[config.mk]
export PLATFORM = ihp-sg13g2
export DESIGN_NAME = fp_add_sequencer
export DESIGN_NICKNAME = d
export VERILOG_FILES = /design/src/rtl/fp_seq_pkg.sv /design/src/rtl/fp_result_fifo.sv /design/src/rtl/fp_add_sequencer.sv
export SDC_FILE = /design/constraint.sdc
export NUM_CORES = 1
export LEC_CHECK = 0
export BUFFER_PORTS_ARGS = -buffer_cell sg13g2_buf_2
export CAP_MARGIN = 20
export CORE_ASPECT_RATIO = 0.6
export CORE_MARGIN = 35
export CORE_UTILIZATION = 33
export CTS_CLUSTER_DIAMETER = 40
export DETAILED_ROUTE_END_ITERATION = 8
export PLACE_DENSITY_LB_ADDON = 0.25
export SYNTH_ARGS = -nofsm -noshare
export SYNTH_HDL_FRONTEND = slang
export SYNTH_SLANG_ARGS = --single-unit
[constraint.sdc]
create_clock -name clk -period 2 [get_ports clk]
set_input_delay 0 -clock clk [delete_from_list [all_inputs] [get_ports clk]]
set_output_delay 0 -clock clk [all_outputs]
set_load 0.01 [all_outputs]
[src/rtl/fp_seq_pkg.sv]
// fp_seq_pkg: fp32 field layout, special-value constants and the class decode
// shared by the add sequencer and its result FIFO.
package fp_seq_pkg;
    typedef struct packed {
        logic        sign;
        logic [7:0]  exp;
        logic [22:0] man;
    } fp32_t;

    typedef struct packed {
        logic zero;
        logic inf;
        logic nan;
    } fp_class_t;

    localparam logic [7:0]  EXP_MAX = 8'hFF;
    localparam logic [31:0] QNAN    = 32'h7FC0_0000;
    localparam logic [31:0] POS_INF = 32'h7F80_0000;

    function automatic fp_class_t fp_class(input fp32_t f);
        fp_class_t c;
        c.zero = (f.exp == 8'h00) && (f.man == '0);
        c.inf  = ({1'b0, f.exp, f.man} == POS_INF);
        c.nan  = (f.exp == EXP_MAX) && (f.man != '0);
        return c;
    endfunction
endpackage

[src/rtl/fp_result_fifo.sv]
// fp_result_fifo: first-word fall-through sync FIFO of {result, tag};
// pointers carry one extra wrap bit so full and empty are distinguishable.
module fp_result_fifo #(
    parameter int DEPTH = 4,
    parameter int W     = 36
) (
    input  logic                   clk,
    input  logic                   rst_n,
    input  logic                   push_i,
    input  logic [W-1:0]           data_i,
    input  logic                   pop_i,
    output logic [W-1:0]           data_o,
    output logic                   full_o,
    output logic                   empty_o,
    output logic [$clog2(DEPTH):0] count_o
);
    localparam int AW = $clog2(DEPTH);

    logic [W-1:0] mem_q [DEPTH];
    logic [AW:0]  wr_q, rd_q;

    always_ff @(posedge clk or negedge rst_n) begin
        if (!rst_n) begin
            wr_q <= '0;
            rd_q <= '0;
        end else begin
            if (push_i) wr_q <= wr_q + 1'b1;
            if (pop_i) rd_q <= rd_q + 1'b1;
        end
    end

    always_ff @(posedge clk) begin
        if (push_i) mem_q[wr_q[AW-1:0]] <= data_i;
    end

    assign data_o  = mem_q[rd_q[AW-1:0]];
    assign count_o = wr_q - rd_q;
    assign empty_o = (wr_q == rd_q);
    assign full_o  = (wr_q[AW] != rd_q[AW]) && (wr_q[AW-1:0] == rd_q[AW-1:0]);

    a_no_overflow:  assert property (@(posedge clk) disable iff (!rst_n) push_i |-> !full_o);
    a_no_underflow: assert property (@(posedge clk) disable iff (!rst_n) pop_i |-> !empty_o);
endmodule

[src/rtl/fp_add_sequencer.sv]
// fp_add_sequencer: launches operand pairs onto the fpbus adder, tracks them through
// its fixed latency and returns results in launch order under credit control.
module fp_add_sequencer
    import fp_seq_pkg::*;
#(
    parameter int ADDER_LATENCY = 0,
    parameter int FIFO_DEPTH    = 4,
    parameter int TAG_W         = 4
) (
    input  logic             clk,
    input  logic             rst_n,
    input  logic             in_valid,
    output logic             in_ready,
    input  logic [31:0]      in_a,
    input  logic [31:0]      in_b,
    input  logic [TAG_W-1:0] in_tag,
    output logic [31:0]      bus_a,
    output logic [31:0]      bus_b,
    input  logic [31:0]      bus_result,
    output logic             out_valid,
    input  logic             out_ready,
    output logic [31:0]      out_result,
    output logic [TAG_W-1:0] out_tag,
    output logic             out_zero,
    output logic             out_inf,
    output logic             out_nan,
    output logic             busy
);
    localparam int CW = $clog2(FIFO_DEPTH) + 1;

    typedef struct packed {
        logic             vld;
        logic [TAG_W-1:0] tag;
    } flight_t;

    flight_t          flight_q [ADDER_LATENCY+1];
    logic [CW-1:0]    cnt_q, cnt_d;
    logic [31:0]      bus_a_q, bus_b_q;
    logic             launch, pop;
    logic             fifo_empty, fifo_full;
    logic [CW-1:0]    fifo_cnt;
    logic [31:0]      head_result;
    logic [TAG_W-1:0] head_tag;
    fp_class_t        head_class;

    assign in_ready = (cnt_q < CW'(FIFO_DEPTH));
    assign launch   = in_valid && in_ready;
    assign pop      = out_valid && out_ready;

    // cnt counts in-flight plus queued ops, so a launch always has a FIFO slot waiting
    always_comb begin
        cnt_d = (launch && !pop) ? cnt_q + 1'b1 : (pop && !launch) ? cnt_q - 1'b1 : cnt_q;
    end

    always_ff @(posedge clk or negedge rst_n) begin
        if (!rst_n) begin
            cnt_q   <= '0;
            bus_a_q <= '0;
            bus_b_q <= '0;
            for (int i = 0; i <= ADDER_LATENCY; i++) flight_q[i] <= '0;
        end else begin
            cnt_q <= cnt_d;
            if (launch) begin
                bus_a_q <= in_a;
                bus_b_q <= in_b;
            end
            flight_q[0] <= {launch, in_tag};
            for (int i = 1; i <= ADDER_LATENCY; i++) flight_q[i] <= flight_q[i-1];
        end
    end

    fp_result_fifo #(
        .DEPTH (FIFO_DEPTH),
        .W     (32 + TAG_W)
    ) u_fifo (
        .clk     (clk),
        .rst_n   (rst_n),
        .push_i  (flight_q[ADDER_LATENCY].vld),
        .data_i  ({bus_result, flight_q[ADDER_LATENCY].tag}),
        .pop_i   (pop),
        .data_o  ({head_result, head_tag}),
        .full_o  (fifo_full),
        .empty_o (fifo_empty),
        .count_o (fifo_cnt)
    );

    assign bus_a      = bus_a_q;
    assign bus_b      = bus_b_q;
    assign busy       = (cnt_q != '0);
    assign out_valid  = !fifo_empty;
    assign head_class = fp_class(fp32_t'(head_result));
    assign out_result = out_valid ? head_result : '0;
    assign out_tag    = out_valid ? head_tag : '0;
    assign out_zero   = out_valid && head_class.zero;
    assign out_inf    = out_valid && head_class.inf;
    assign out_nan    = out_valid && head_class.nan;

    a_cnt_range: assert property (@(posedge clk) disable iff (!rst_n) cnt_q <= CW'(FIFO_DEPTH));
    a_credit:    assert property (@(posedge clk) disable iff (!rst_n)
                                  (fifo_cnt <= cnt_q) && (!fifo_full || !in_ready));
endmodule

Word-level counts from Yosys, hierarchy flattened
Memories as Yosys holds them, arrays and structs flattened.
Cells that the tools add are included.
{"block": "totals", "mem_bits_rw": 144, "out_inout_bits": 106, "regBits": 78, "in_bits": 104, "wordCells": 39, "mem_count": 1}
{"memory": "u_fifo.mem_q", "words": 4, "word_bits": 36, "rd": 1, "rd_ports_with_merged_regs": 0, "wr": 1, "line": "fp_result_fifo.sv:19", "text": "logic [W-1:0] mem_q [DEPTH];"}
{"block": "classes", "mux": 6, "n_addsub": 4, "n_reduce_logical": 17, "n_eq_ne": 3, "order_cmp": 1}
{"cell": "32-bit 2-to-1 mux", "n": 1}
{"cell": "31-bit == test, second input constant", "n": 1}
{"cell": "23-bit zero test", "n": 1}
{"cell": "23-bit nonzero test", "n": 1}
{"cell": "3-bit by 1-bit adder with 3-bit output, second input constant", "n": 3}
{"cell": "1-bit logical AND", "n": 9}
{"cell": "8-bit == test, second input constant", "n": 1}
{"cell": "8-bit zero test", "n": 1}
{"cell": "3-bit 2-to-1 mux", "n": 2}
{"cell": "4-bit 2-to-1 mux", "n": 1}
{"cell": "3-bit == test", "n": 1}
{"cell": "1-bit zero test", "n": 3}
{"cell": "3-bit less-than comparator, second input constant", "n": 1}
{"cell": "3-bit nonzero test", "n": 1}
{"cell": "3-bit by 1-bit subtractor with 3-bit output, second input constant", "n": 1}
{"cell": "1-bit 2-to-1 mux", "n": 2}
{"cell": "2-bit nonzero test", "n": 1}

Depth between registers and ports, before layout
Gate-level depths: netlist of run 1.
{"block": "depth", "depth_word": 6, "ltp_mapped": 8, "ltp_nobuf": 5}

Cells and area by module
From an unflattened synthesis of run 1, not the netlist that was laid out.
{"block": "unflattened", "hier_cells": 605, "hier_area_um2": 17911.8}
{"mod": "fp_result_fifo", "instances": 1, "seq_area_each_um2": 7348.3, "area_per_inst_um2": 12374.2, "cells_per_inst": 386}
{"mod": "fp_add_sequencer", "instances": 1, "seq_area_each_um2": 3527.2, "area_per_inst_um2": 5537.5, "cells_per_inst": 219}

Worst setup path before layout of run 1
Ideal clock, no wire load.
{"block": "synth_timing", "path_kind": "register to output", "from": "register u_fifo.rd_q[0]", "to": "output out_inf", "slack_ps": 904, "path_stages_with_launch": 8, "t_arrival_ps": 1096, "path_buffers": 2, "t_required_ps": 2000, "cell_sequence": "dfrbpq_1 > buf_16 > buf_16 > mux4_1 > nor4_2 > nand4_1 > nor2_2 > and2_1"}
{"block": "synth_between", "elab_chain_len": 3, "word_cells_on_any_way": 5, "cone_classes": "eq/ne (2); reduce/logical (2); memory (1)"}
{"item": "start, declared", "line": "fp_result_fifo.sv:20", "text": "logic [AW:0] wr_q, rd_q;"}
{"item": "start signal, assigned", "line": "fp_result_fifo.sv:28", "text": "if (pop_i) rd_q <= rd_q + 1'b1;"}
{"item": "memory read 4 x 36 bit or 3-bit == test (tied branches)"}
{"item": "31-bit == test or 1-bit zero test (tied branches)", "line": "fp_seq_pkg.sv:23, fp_add_sequencer.sv:90"}
{"item": "1-bit logical AND (*)", "line": "fp_add_sequencer.sv:95", "text": "assign out_inf = out_valid && head_class.inf;"}
{"item": "end, declared", "line": "fp_add_sequencer.sv:25", "text": "output logic out_inf,"}
Every way passes the cells marked *; elsewhere a longest branch is shown, timed or not.

Worst setup path in the final report of run 1
Ends and elaborated chain as after synthesis.

==> results.cfg, run 1 <==
[route]
metal4_wirelength_um = 492
wl_per_cell_um = 34.4
top_layer = Metal4
drc = 0
routedLengthmetal2_mm = 23.4
drt-vias-per-instance = 5.40
dr.pass1.iters = 4
wirelength_mm = 40.1
num_vias = 6286
routed-wl-metal3_mm = 16.1
drt.antenna.violating_nets = 0
drtIter0Drc = 278

[sta]
setup_violations = 0
setup_tns_ns = 0
drv_slew = 0
tightest_slew_ns = 0.486
rsz0062_at_grt = false
hold_slack_ns = 0.209
period_share = 0.890
hold_violations = 0
clock.fmax_mhz = 562
skew_ns = 0.00526
relSlewSlack = 0.806
period_needed_ns = 1.78
drv_fanout = 0

[yosys]
synth_cell_types = 27
yosysSeqAreaShare = 0.622
postSynthAreaPerCell_um2 = 29.1
ys_ff_latch = 222
synth_top_area_share = 0.622
post_synth_main_area_contributors = dfrbpq_1, mux2_1, mux4_1
synth_cells = 601
synth_largest_area_cell = dfrbpq_1
post_synth_instance_area_um2 = 17500
yosysWarnings = 1

[floorplanning]
start_util = 0.339
fp.dieH_um = 248
coreArea_um2 = 51600
die_w_um = 367
nWellTaps = 0
rows = 46
io_pins = 210
dieArea_um2 = 91100

[clock_network]
clock_latency_ns = 0.26
cts_tree = built
cts.reportedPaths.clkPinSlew_ns = 0.02
htree_levels = 3
cts.sinks = 222
cts_root_buf = buf_16
cts_made_buffers = 47
ctsLongestPathBuffers = 3

[pwr]
p_comb_frac = 0.278
p_sw_frac = 0.233
powerDensity_nw_per_um2 = 863
peakVddDrop_mv = 8.51
p_leak_nw = 1900
switchingPower_mw = 4.98
seq_power_share = 0.457
finalPower_mw = 21.4
pwr-share-clk = 0.264
internal_power_mw = 16.4

[worst_setup_path]
cp-start-kind = flop
startpoint = u_fifo.rd_q[0]
worst-r2r-setup-slack_ns = 0.31
critPathCaptureType = output pin
path_max_fanout = 8
worstPathRequired_ns = 2.00
crit_arrival_ns = 1.78
timing.rr.start = u_fifo.rd_q[0]
critPathKind = reg2out
r2r_cells = 9
crit_end = out_inf
r2r-end = cnt_q[2]

[cells_and_area]
fin_nets = 1242
area_delta_synth_final_pct = 41.9
layout-drive-gt1-share = 0.257
final_design_area_no_fill_um2 = 24800
diodes = 0

[flow_run]
cap_viol_max_count = 0

[hold_path]
hold_class = in2reg
hp-start = in_tag[3]

[status]
status = finished clean

[placed_design]
routabilityCongestion = 0.474
dp_hpwl_mm = 31.4
numPortBuffers = 209
placed_cell_area_um2 = 20500

[grt]
grt_max_degree = 9
grt_antenna_before_repair = 0
grt_overflow = 0
grt_pass1_wl_mm = 57.7
grt_util_all_layers = 0.0570
grt_pass1_vias = 7063
-- Yosys cell counts, drive strengths merged --
master and instances:
dfrbpq 222, mux2 208, buf 42, and2 38
mux4 36, xnor2 10, nand2 7, nor4 6
nor3 5, nand3 4, nor2 4, a21oi 3
inv 3, nand4 3, nand3b 2, nor2b 2
xor2 2, a22oi 1, o21ai 1, or3 1
tiehi 1
-- cell families (layout without fill, tap and decap cells) --
group | after synthesis | after routing | share of synthesized area
AOI/OAI and AO/OA | 5 | 5 | 0.00270
xor gates and xnor gates | 12 | 12 | 0.00996
buffers and inverters | 45 | 465 | 0.0305
DFF | 222 | 222 | 0.622
muxes | 244 | 244 | 0.294
other | 1 | 144 | 0.000415
and+or+nand+nor | 72 | 72 | 0.0399
-- layout by cell type, fill, tap and decap left out, types with 5 or more instances in the layout --
master and instances:
dfrbpq_1 222, buf_2 220, mux2_1 208, tiehi 144, dlygate4sd3_1 104, buf_1 58, buf_16 52, and2_1 38
mux4_1 36, xnor2_1 10, inv_1 8, inv_2 8, nand2_1 7, inv_4 6, nor3_1 5, buf_8 5
-- cell type report --
cell class	instances	area [um2]
repair buffers	387	4200
clock buffers	56	2450
tie cells	144	1050
fillers	2819	26800
flip-flops and latches	222	10900
multi-input cells	333	6060
clock inverters	19	151
inverters	3	16.3
-- critical path, stage by stage, from the launching register on --
cell and delay [ns]:
dfrbpq_1 0.24, buf_4 0.18, buf_8 0.12, buf_4 0.17, mux4_1 0.28, nor4_1 0.17
nand2_1 0.11, nor2_2 0.07, and2_1 0.09, buf_2 0.09
-- metrics by stage --
step | std cells | setup slack [ns] | utilization
global route | 1164 | 0.0174 | 0.481
global placement | 982 | 0.392 | 0.397
CTS | 1161 | 0.0236 | 0.480
floorplan | 744 | 0.904 | -
detailed placement | 982 | 0.366 | 0.397
finish | 1164 | 0.219 | 0.481
-- power by group through the flow --
stage | Sequential (mW) | Clock, mW | Combinational (mW)
final | 9.79 | 5.65 | 5.95
after global routing | 9.98 | 5.90 | 6.50
after CTS | 9.81 | 5.73 | 6.09
after detailed placement | 9.84 | 0 | 5.91
after global placement | 9.88 | 0 | 5.86
after floorplan | 9.65 | 0 | 3.75
-- flip-flops by register name, summed over array words and instances (netlist names) --
name,flops
bus_a,32
bus_b,32
cnt_q,3
flight_q,5
u_fifo.mem_q,144
u_fifo.rd_q,3
u_fifo.wr_q,3
-- metal layers --
| layer | GRT usage | up-vias |
|---|---|---|
| Metal5 | 0 | - |
| Metal1 | - | 3362 |
| Metal3 | 0.0872 | 37 |
| Metal2 | 0.146 | 2887 |
| Metal4 | 0.000460 | 0 |
-- timing repair --
item / 4_1_cts / 5_1_grt
setup buffers: 0 / 3
hold buffers: 104 / 0
resized for setup: 0 / 3
hold endpoints to repair: 202 / 0
setup endpoints to repair: 0 / 12
-- worst min-delay path by stage --
stage	endpoint	cells after the start	slack (ns)
floorplan	flight_q[0]	0	0.03
global placement	flight_q[3]	1	0.09
detailed placement	flight_q[3]	1	0.09
CTS	flight_q[2]	2	0.18
global route	flight_q[3]	2	0.18
finish	flight_q[3]	2	0.21
Power figures use the tool's default switching activity.
==> run 2: changes to the inputs <==
--- a/config.mk
+++ b/config.mk
@@ -13,6 +13,7 @@
 export CTS_CLUSTER_DIAMETER = 40
 export DETAILED_ROUTE_END_ITERATION = 8
 export PLACE_DENSITY_LB_ADDON = 0.25
+export REMOVE_ABC_BUFFERS = 1
 export SYNTH_ARGS = -nofsm -noshare
 export SYNTH_HDL_FRONTEND = slang
 export SYNTH_SLANG_ARGS = --single-unit
==> run 2 against run 1 <==
Largest power group unchanged. Utilization down 0.081 points. First-iteration DRC count down 17%. Sequential power about the same. Cell area down 0.17%. Worst setup slack worse by 0.022 ns. Non-clock buffer count down 6. Combinational power down 1%. Critical endpoint unchanged. Global-route usage up 0.056 points.
==> results.cfg, run 2 (same netlist as run 1, synthesis figures left out) <==
[status]
status = finished clean

[placed_design]
numPortBuffers = 209
routabilityCongestion = 0.464
pre_cts_slack_ns = 0.341
placed_cell_area_um2 = 20400
dp_hpwl_mm = 31.0

[clock_network]
cts_setup_buffers = 0
cts.reportedPaths.clkPinSlew_ns = 0.02
cts_root_buf = buf_16
ctsLongestPathBuffers = 3
cts_made_buffers = 45
htree_levels = 3
clock_latency_ns = 0.26
cts_tree = built
cts.sinks = 222

[worst_setup_path]
cp-start-kind = flop
crit_arrival_ns = 1.80
cp.depth = 8
worst_path_most_repeated_cell = buf_2
critPathBufInv = 3
critPathCaptureType = output pin
r2r_cells = 3
crit_slowest_cell = mux4_1
crit_chain = buf_2, buf_2, mux4_1, nor4_2, nand4_1, nor2_2, and2_1, buf_2
path_max_fanout = 7
critPathKind = reg2out
max_stage_delay_ns = 0.29
worstPathRequired_ns = 2.00
crit_family = simple AND/OR/NAND/NOR gates
worst-r2r-setup-slack_ns = 0.59

[route]
wirelength_mm = 40.0
drt-vias-per-instance = 5.38
num_vias = 6225
drc = 0
wl_per_cell_um = 34.5
drtIter0Drc = 232
dr.pass1.iters = 4
drt.antenna.violating_nets = 0

[sta]
tightest_slew_ns = 0.630
drv_fanout = 0
relSlewSlack = 0.749
drv_slew = 0
period_share = 0.902
skew_ns = 0.00626
fin_ws_ns = 0.197
period_needed_ns = 1.80
rsz0062_at_grt = false
hold_slack_ns = 0.210
hold_violations = 0
clock.fmax_mhz = 555
setup_violations = 0

[grt]
grt_pass1_wl_mm = 58.5
grt_antenna_before_repair = 0
grt_pass1_vias = 7186
grt_max_degree = 9
grt_overflow = 0
grt_util_all_layers = 0.0575

[floorplanning]
nWellTaps = 0
io_pins = 210
rows = 46
coreArea_um2 = 51600
die_w_um = 367
fp.dieH_um = 248
dieArea_um2 = 91100
start_util = 0.339

[pwr]
p_sw_frac = 0.230
peakVddDrop_mv = 9.52
p_leak_nw = 1900
pwr-share-clk = 0.267
powerDensity_nw_per_um2 = 864
finalPower_mw = 21.4
internal_power_mw = 16.5
seq_power_share = 0.458
p_comb_frac = 0.275
switchingPower_mw = 4.92

[cells_and_area]
layout-drive-gt1-share = 0.256
final_cell_mix = dfrbpq_1, buf_2, mux2_1
final_design_area_no_fill_um2 = 24800
diodes = 0
fin_nets = 1234
area_delta_synth_final_pct = 41.6
largest_reg_flops = 144
layout_commonest_cell = dfrbpq_1

[flow_run]
cap_viol_max_count = 0

[hold_path]
holdPathStages = 2
hold_class = in2reg
-- run 2: cell count changes in the layout (fill, tap and decap cells not counted), sizes merged --
cell         change
inv              -5
buf              -1
dlygate4sd3      -1
-- run 2: power by group through the flow --
stage	sequential (mW)	clock (mW)	combinational, mW
final	9.79	5.72	5.88
after global routing	10.0	5.97	6.44
after CTS	9.82	5.79	6.04
after detailed placement	9.85	0	5.87
after global placement	9.88	0	5.85
after floorplan	9.86	0	3.61
-- run 2: what timing repair did --
action	CTS	global route
hold buffers	103	0
hold endpoints to repair	201	0
resized for setup	0	1
setup endpoints to repair	0	3
-- run 2: area by class of cell --
cell class	instances	area, um2
fillers	2814	26800
flip-flops and latches	222	10900
multi-input cells	333	6060
repair buffers	381	4130
clock buffers	60	2530
tie cells	144	1050
clock inverters	14	102
inverters	3	16.3
-- run 2: worst paths after layout --
kind / start / end
max: u_fifo.rd_q[0] / out_inf
min: in_tag[3] / flight_q[3]
max reg2reg: u_fifo.wr_q[1] / u_fifo.mem_q[3][9]
min reg2reg: u_fifo.wr_q[2] / u_fifo.wr_q[2]
max in group asynchronous: rst_n / cnt_q[2]
min in group asynchronous: rst_n / bus_a[1]
-- run 2: per-stage QoR --
step | TNS [ns] | instances | util
after detailed placement | 0 | 980 | 0.396
after global routing | 0 | 1157 | 0.480
after floorplan | -89.66 | 702 | -
final | 0 | 1157 | 0.480
after global placement | 0 | 980 | 0.396
after CTS | 0 | 1157 | 0.480
-- run 2: layer usage --
metal	part of all wire	GRT usage	routed length, um
Metal2	0.61	0.153	24500
Metal3	0.38	0.0839	15200
Metal4	0.0047	0	187
Metal5	0	0	0
==> run 3: changes to the inputs <==
--- a/config.mk
+++ b/config.mk
@@ -7,6 +7,8 @@
 export LEC_CHECK = 0
 export BUFFER_PORTS_ARGS = -buffer_cell sg13g2_buf_2
 export CAP_MARGIN = 20
+export CELL_PAD_IN_SITES_DETAIL_PLACEMENT = 1
+export CELL_PAD_IN_SITES_GLOBAL_PLACEMENT = 1
 export CORE_ASPECT_RATIO = 0.6
 export CORE_MARGIN = 35
 export CORE_UTILIZATION = 33
==> run 3 against run 2 <==
Cell area is essentially flat. Utilization is essentially flat. Sequential share of layout area is essentially flat. Critical endpoint is now out_zero. Power grew 0.20%.
==> results.cfg, run 3 (same netlist as run 1, synthesis figures left out) <==
[status]
status = finished clean

[floorplanning]
nWellTaps = 0
start_util = 0.339
fp.dieH_um = 248
coreArea_um2 = 51600
rows = 46
io_pins = 210
die_w_um = 367
dieArea_um2 = 91100

[pwr]
p_leak_nw = 1810
switchingPower_mw = 5.03
p_sw_frac = 0.235
peakVddDrop_mv = 8.21
pwr-share-clk = 0.262
p_comb_frac = 0.281
powerDensity_nw_per_um2 = 866
finalPower_mw = 21.4
internal_power_mw = 16.4
seq_power_share = 0.457

[sta]
setup_tns_ns = 0
clock.fmax_mhz = 556
hold_slack_ns = 0.201
hold_violations = 0
drv_slew = 0
setup_violations = 0
period_share = 0.900
period_needed_ns = 1.80
rsz0062_at_grt = false
drv_fanout = 0
relSlewSlack = 0.814
skew_ns = 0.00558
tightest_slew_ns = 0.466

[grt]
grt_max_degree = 9
grt_overflow = 0
grt_pass1_wl_mm = 60.7
grt_util_all_layers = 0.0599
grt_antenna_before_repair = 0
grt_pass1_vias = 7262

[worst_setup_path]
crit_slowest_cell = mux4_1
crit_chain = buf_4, buf_1, mux4_1, nor4_1, nand4_1, nor3_1, buf_2
crit_family = buffers and inverters
critPathKind = reg2out
max_stage_delay_ns = 0.29
crit_arrival_ns = 1.80
critPathBufInv = 3
worstPathRequired_ns = 2.00
timing.rr.start = u_fifo.rd_q[1]
startpoint = u_fifo.rd_q[0]
cp-start-kind = flop
path_max_fanout = 8
critPathCaptureType = output pin

[route]
num_vias = 6282
dr.pass1.iters = 4
drtIter0Drc = 215
wirelength_mm = 42.1
drt.antenna.violating_nets = 0
drt-vias-per-instance = 5.44
drc = 0
wl_per_cell_um = 36.4

[flow_run]
cap_viol_max_count = 0

[cells_and_area]
diodes = 0
final_cell_mix = dfrbpq_1, buf_2, mux2_1
area_delta_synth_final_pct = 41.6
largest_reg_flops = 144
layout-drive-gt1-share = 0.262
fin_nets = 1233
fin_util = 0.480
fill_cells = 3137
layout_commonest_cell = dfrbpq_1

[placed_design]
routabilityCongestion = 0.471
numPortBuffers = 209
dp_hpwl_mm = 32.0

[clock_network]
cts_tree = built
cts_setup_buffers = 0
ctsLongestPathBuffers = 3
htree_levels = 3
cts_root_buf = buf_16
clock_latency_ns = 0.26
cts_made_buffers = 46
cts.sinks = 222
cts.reportedPaths.clkPinSlew_ns = 0.02

[hold_path]
hold_class = in2reg
hp-start = in_tag[2]
-- run 3: path summary, 6_finish.rpt --
path | endpoint | slack [ns] | cells past startpoint
min in group asynchronous | bus_a[19] | 0.33 | 2
worst max register to register | cnt_q[2] | 0.28 | 6
worst max-delay path | out_zero | 0.20 | 7
worst min register to register | u_fifo.rd_q[2] | 0.29 | 1
max in group asynchronous | bus_b[1] | 1.09 | 4
worst min-delay path | flight_q[2] | 0.20 | 2
-- run 3: final cells by class --
class / instances / area, um2 / share of cell area
clock buffer: 58 / 2460 / 0.0993
clock inverter: 16 / 112 / 0.00454
inverter: 3 / 16.3 / 0.000660
multi-input combinational: 333 / 6070 / 0.245
sequential: 222 / 10900 / 0.439
tie: 144 / 1050 / 0.0422
timing repair buffer: 379 / 4180 / 0.169
-- run 3: worst reg2reg max path: cells and delay by family (launching register included) --
kind / cells / stage delay (ns)
AND/OR/NAND/NOR: 3 / 0.68
buffers and inverters: 1 / 0.38
AO/OA/AOI/OAI: 1 / 0.10
XOR/XNOR: 1 / 0.14
flip-flops: 1 / 0.30
-- run 3: per-stage QoR --
step | setup WS, ns | instances | area [um2]
after floorplan | -0.919 | 702 | 18000
after global placement | 0.324 | 977 | 20500
after detailed placement | 0.279 | 977 | 20500
after CTS | 0.0179 | 1155 | 24700
after global routing | 0.0165 | 1155 | 24800
final | 0.201 | 1155 | 24800
-- run 3: per-layer routing --
metal	global-route usage	part of all wire	vias up	routed length, um
Metal1	-	-	3329	-
Metal2	0.161	0.62	2943	26100
Metal3	0.0860	0.38	10	16000
Metal4	0	0.0012	0	49
Metal5	0	0	-	0
-- run 3: power by group through the flow --
stage | registers (mW) | logic (mW) | clock network (mW)
detailed placement | 9.85 | 5.97 | 0
CTS | 9.83 | 6.16 | 5.67
global placement | 9.87 | 5.94 | 0
floorplan | 9.86 | 3.61 | 0
finish | 9.80 | 6.03 | 5.61
global route | 10.0 | 6.58 | 5.85
-- run 3: repair_timing --
item	4_1_cts	5_1_grt
resized for setup	1	4
setup endpoints to repair	2	3
endpoints found under the hold margin	199	0
hold buffers	104	0
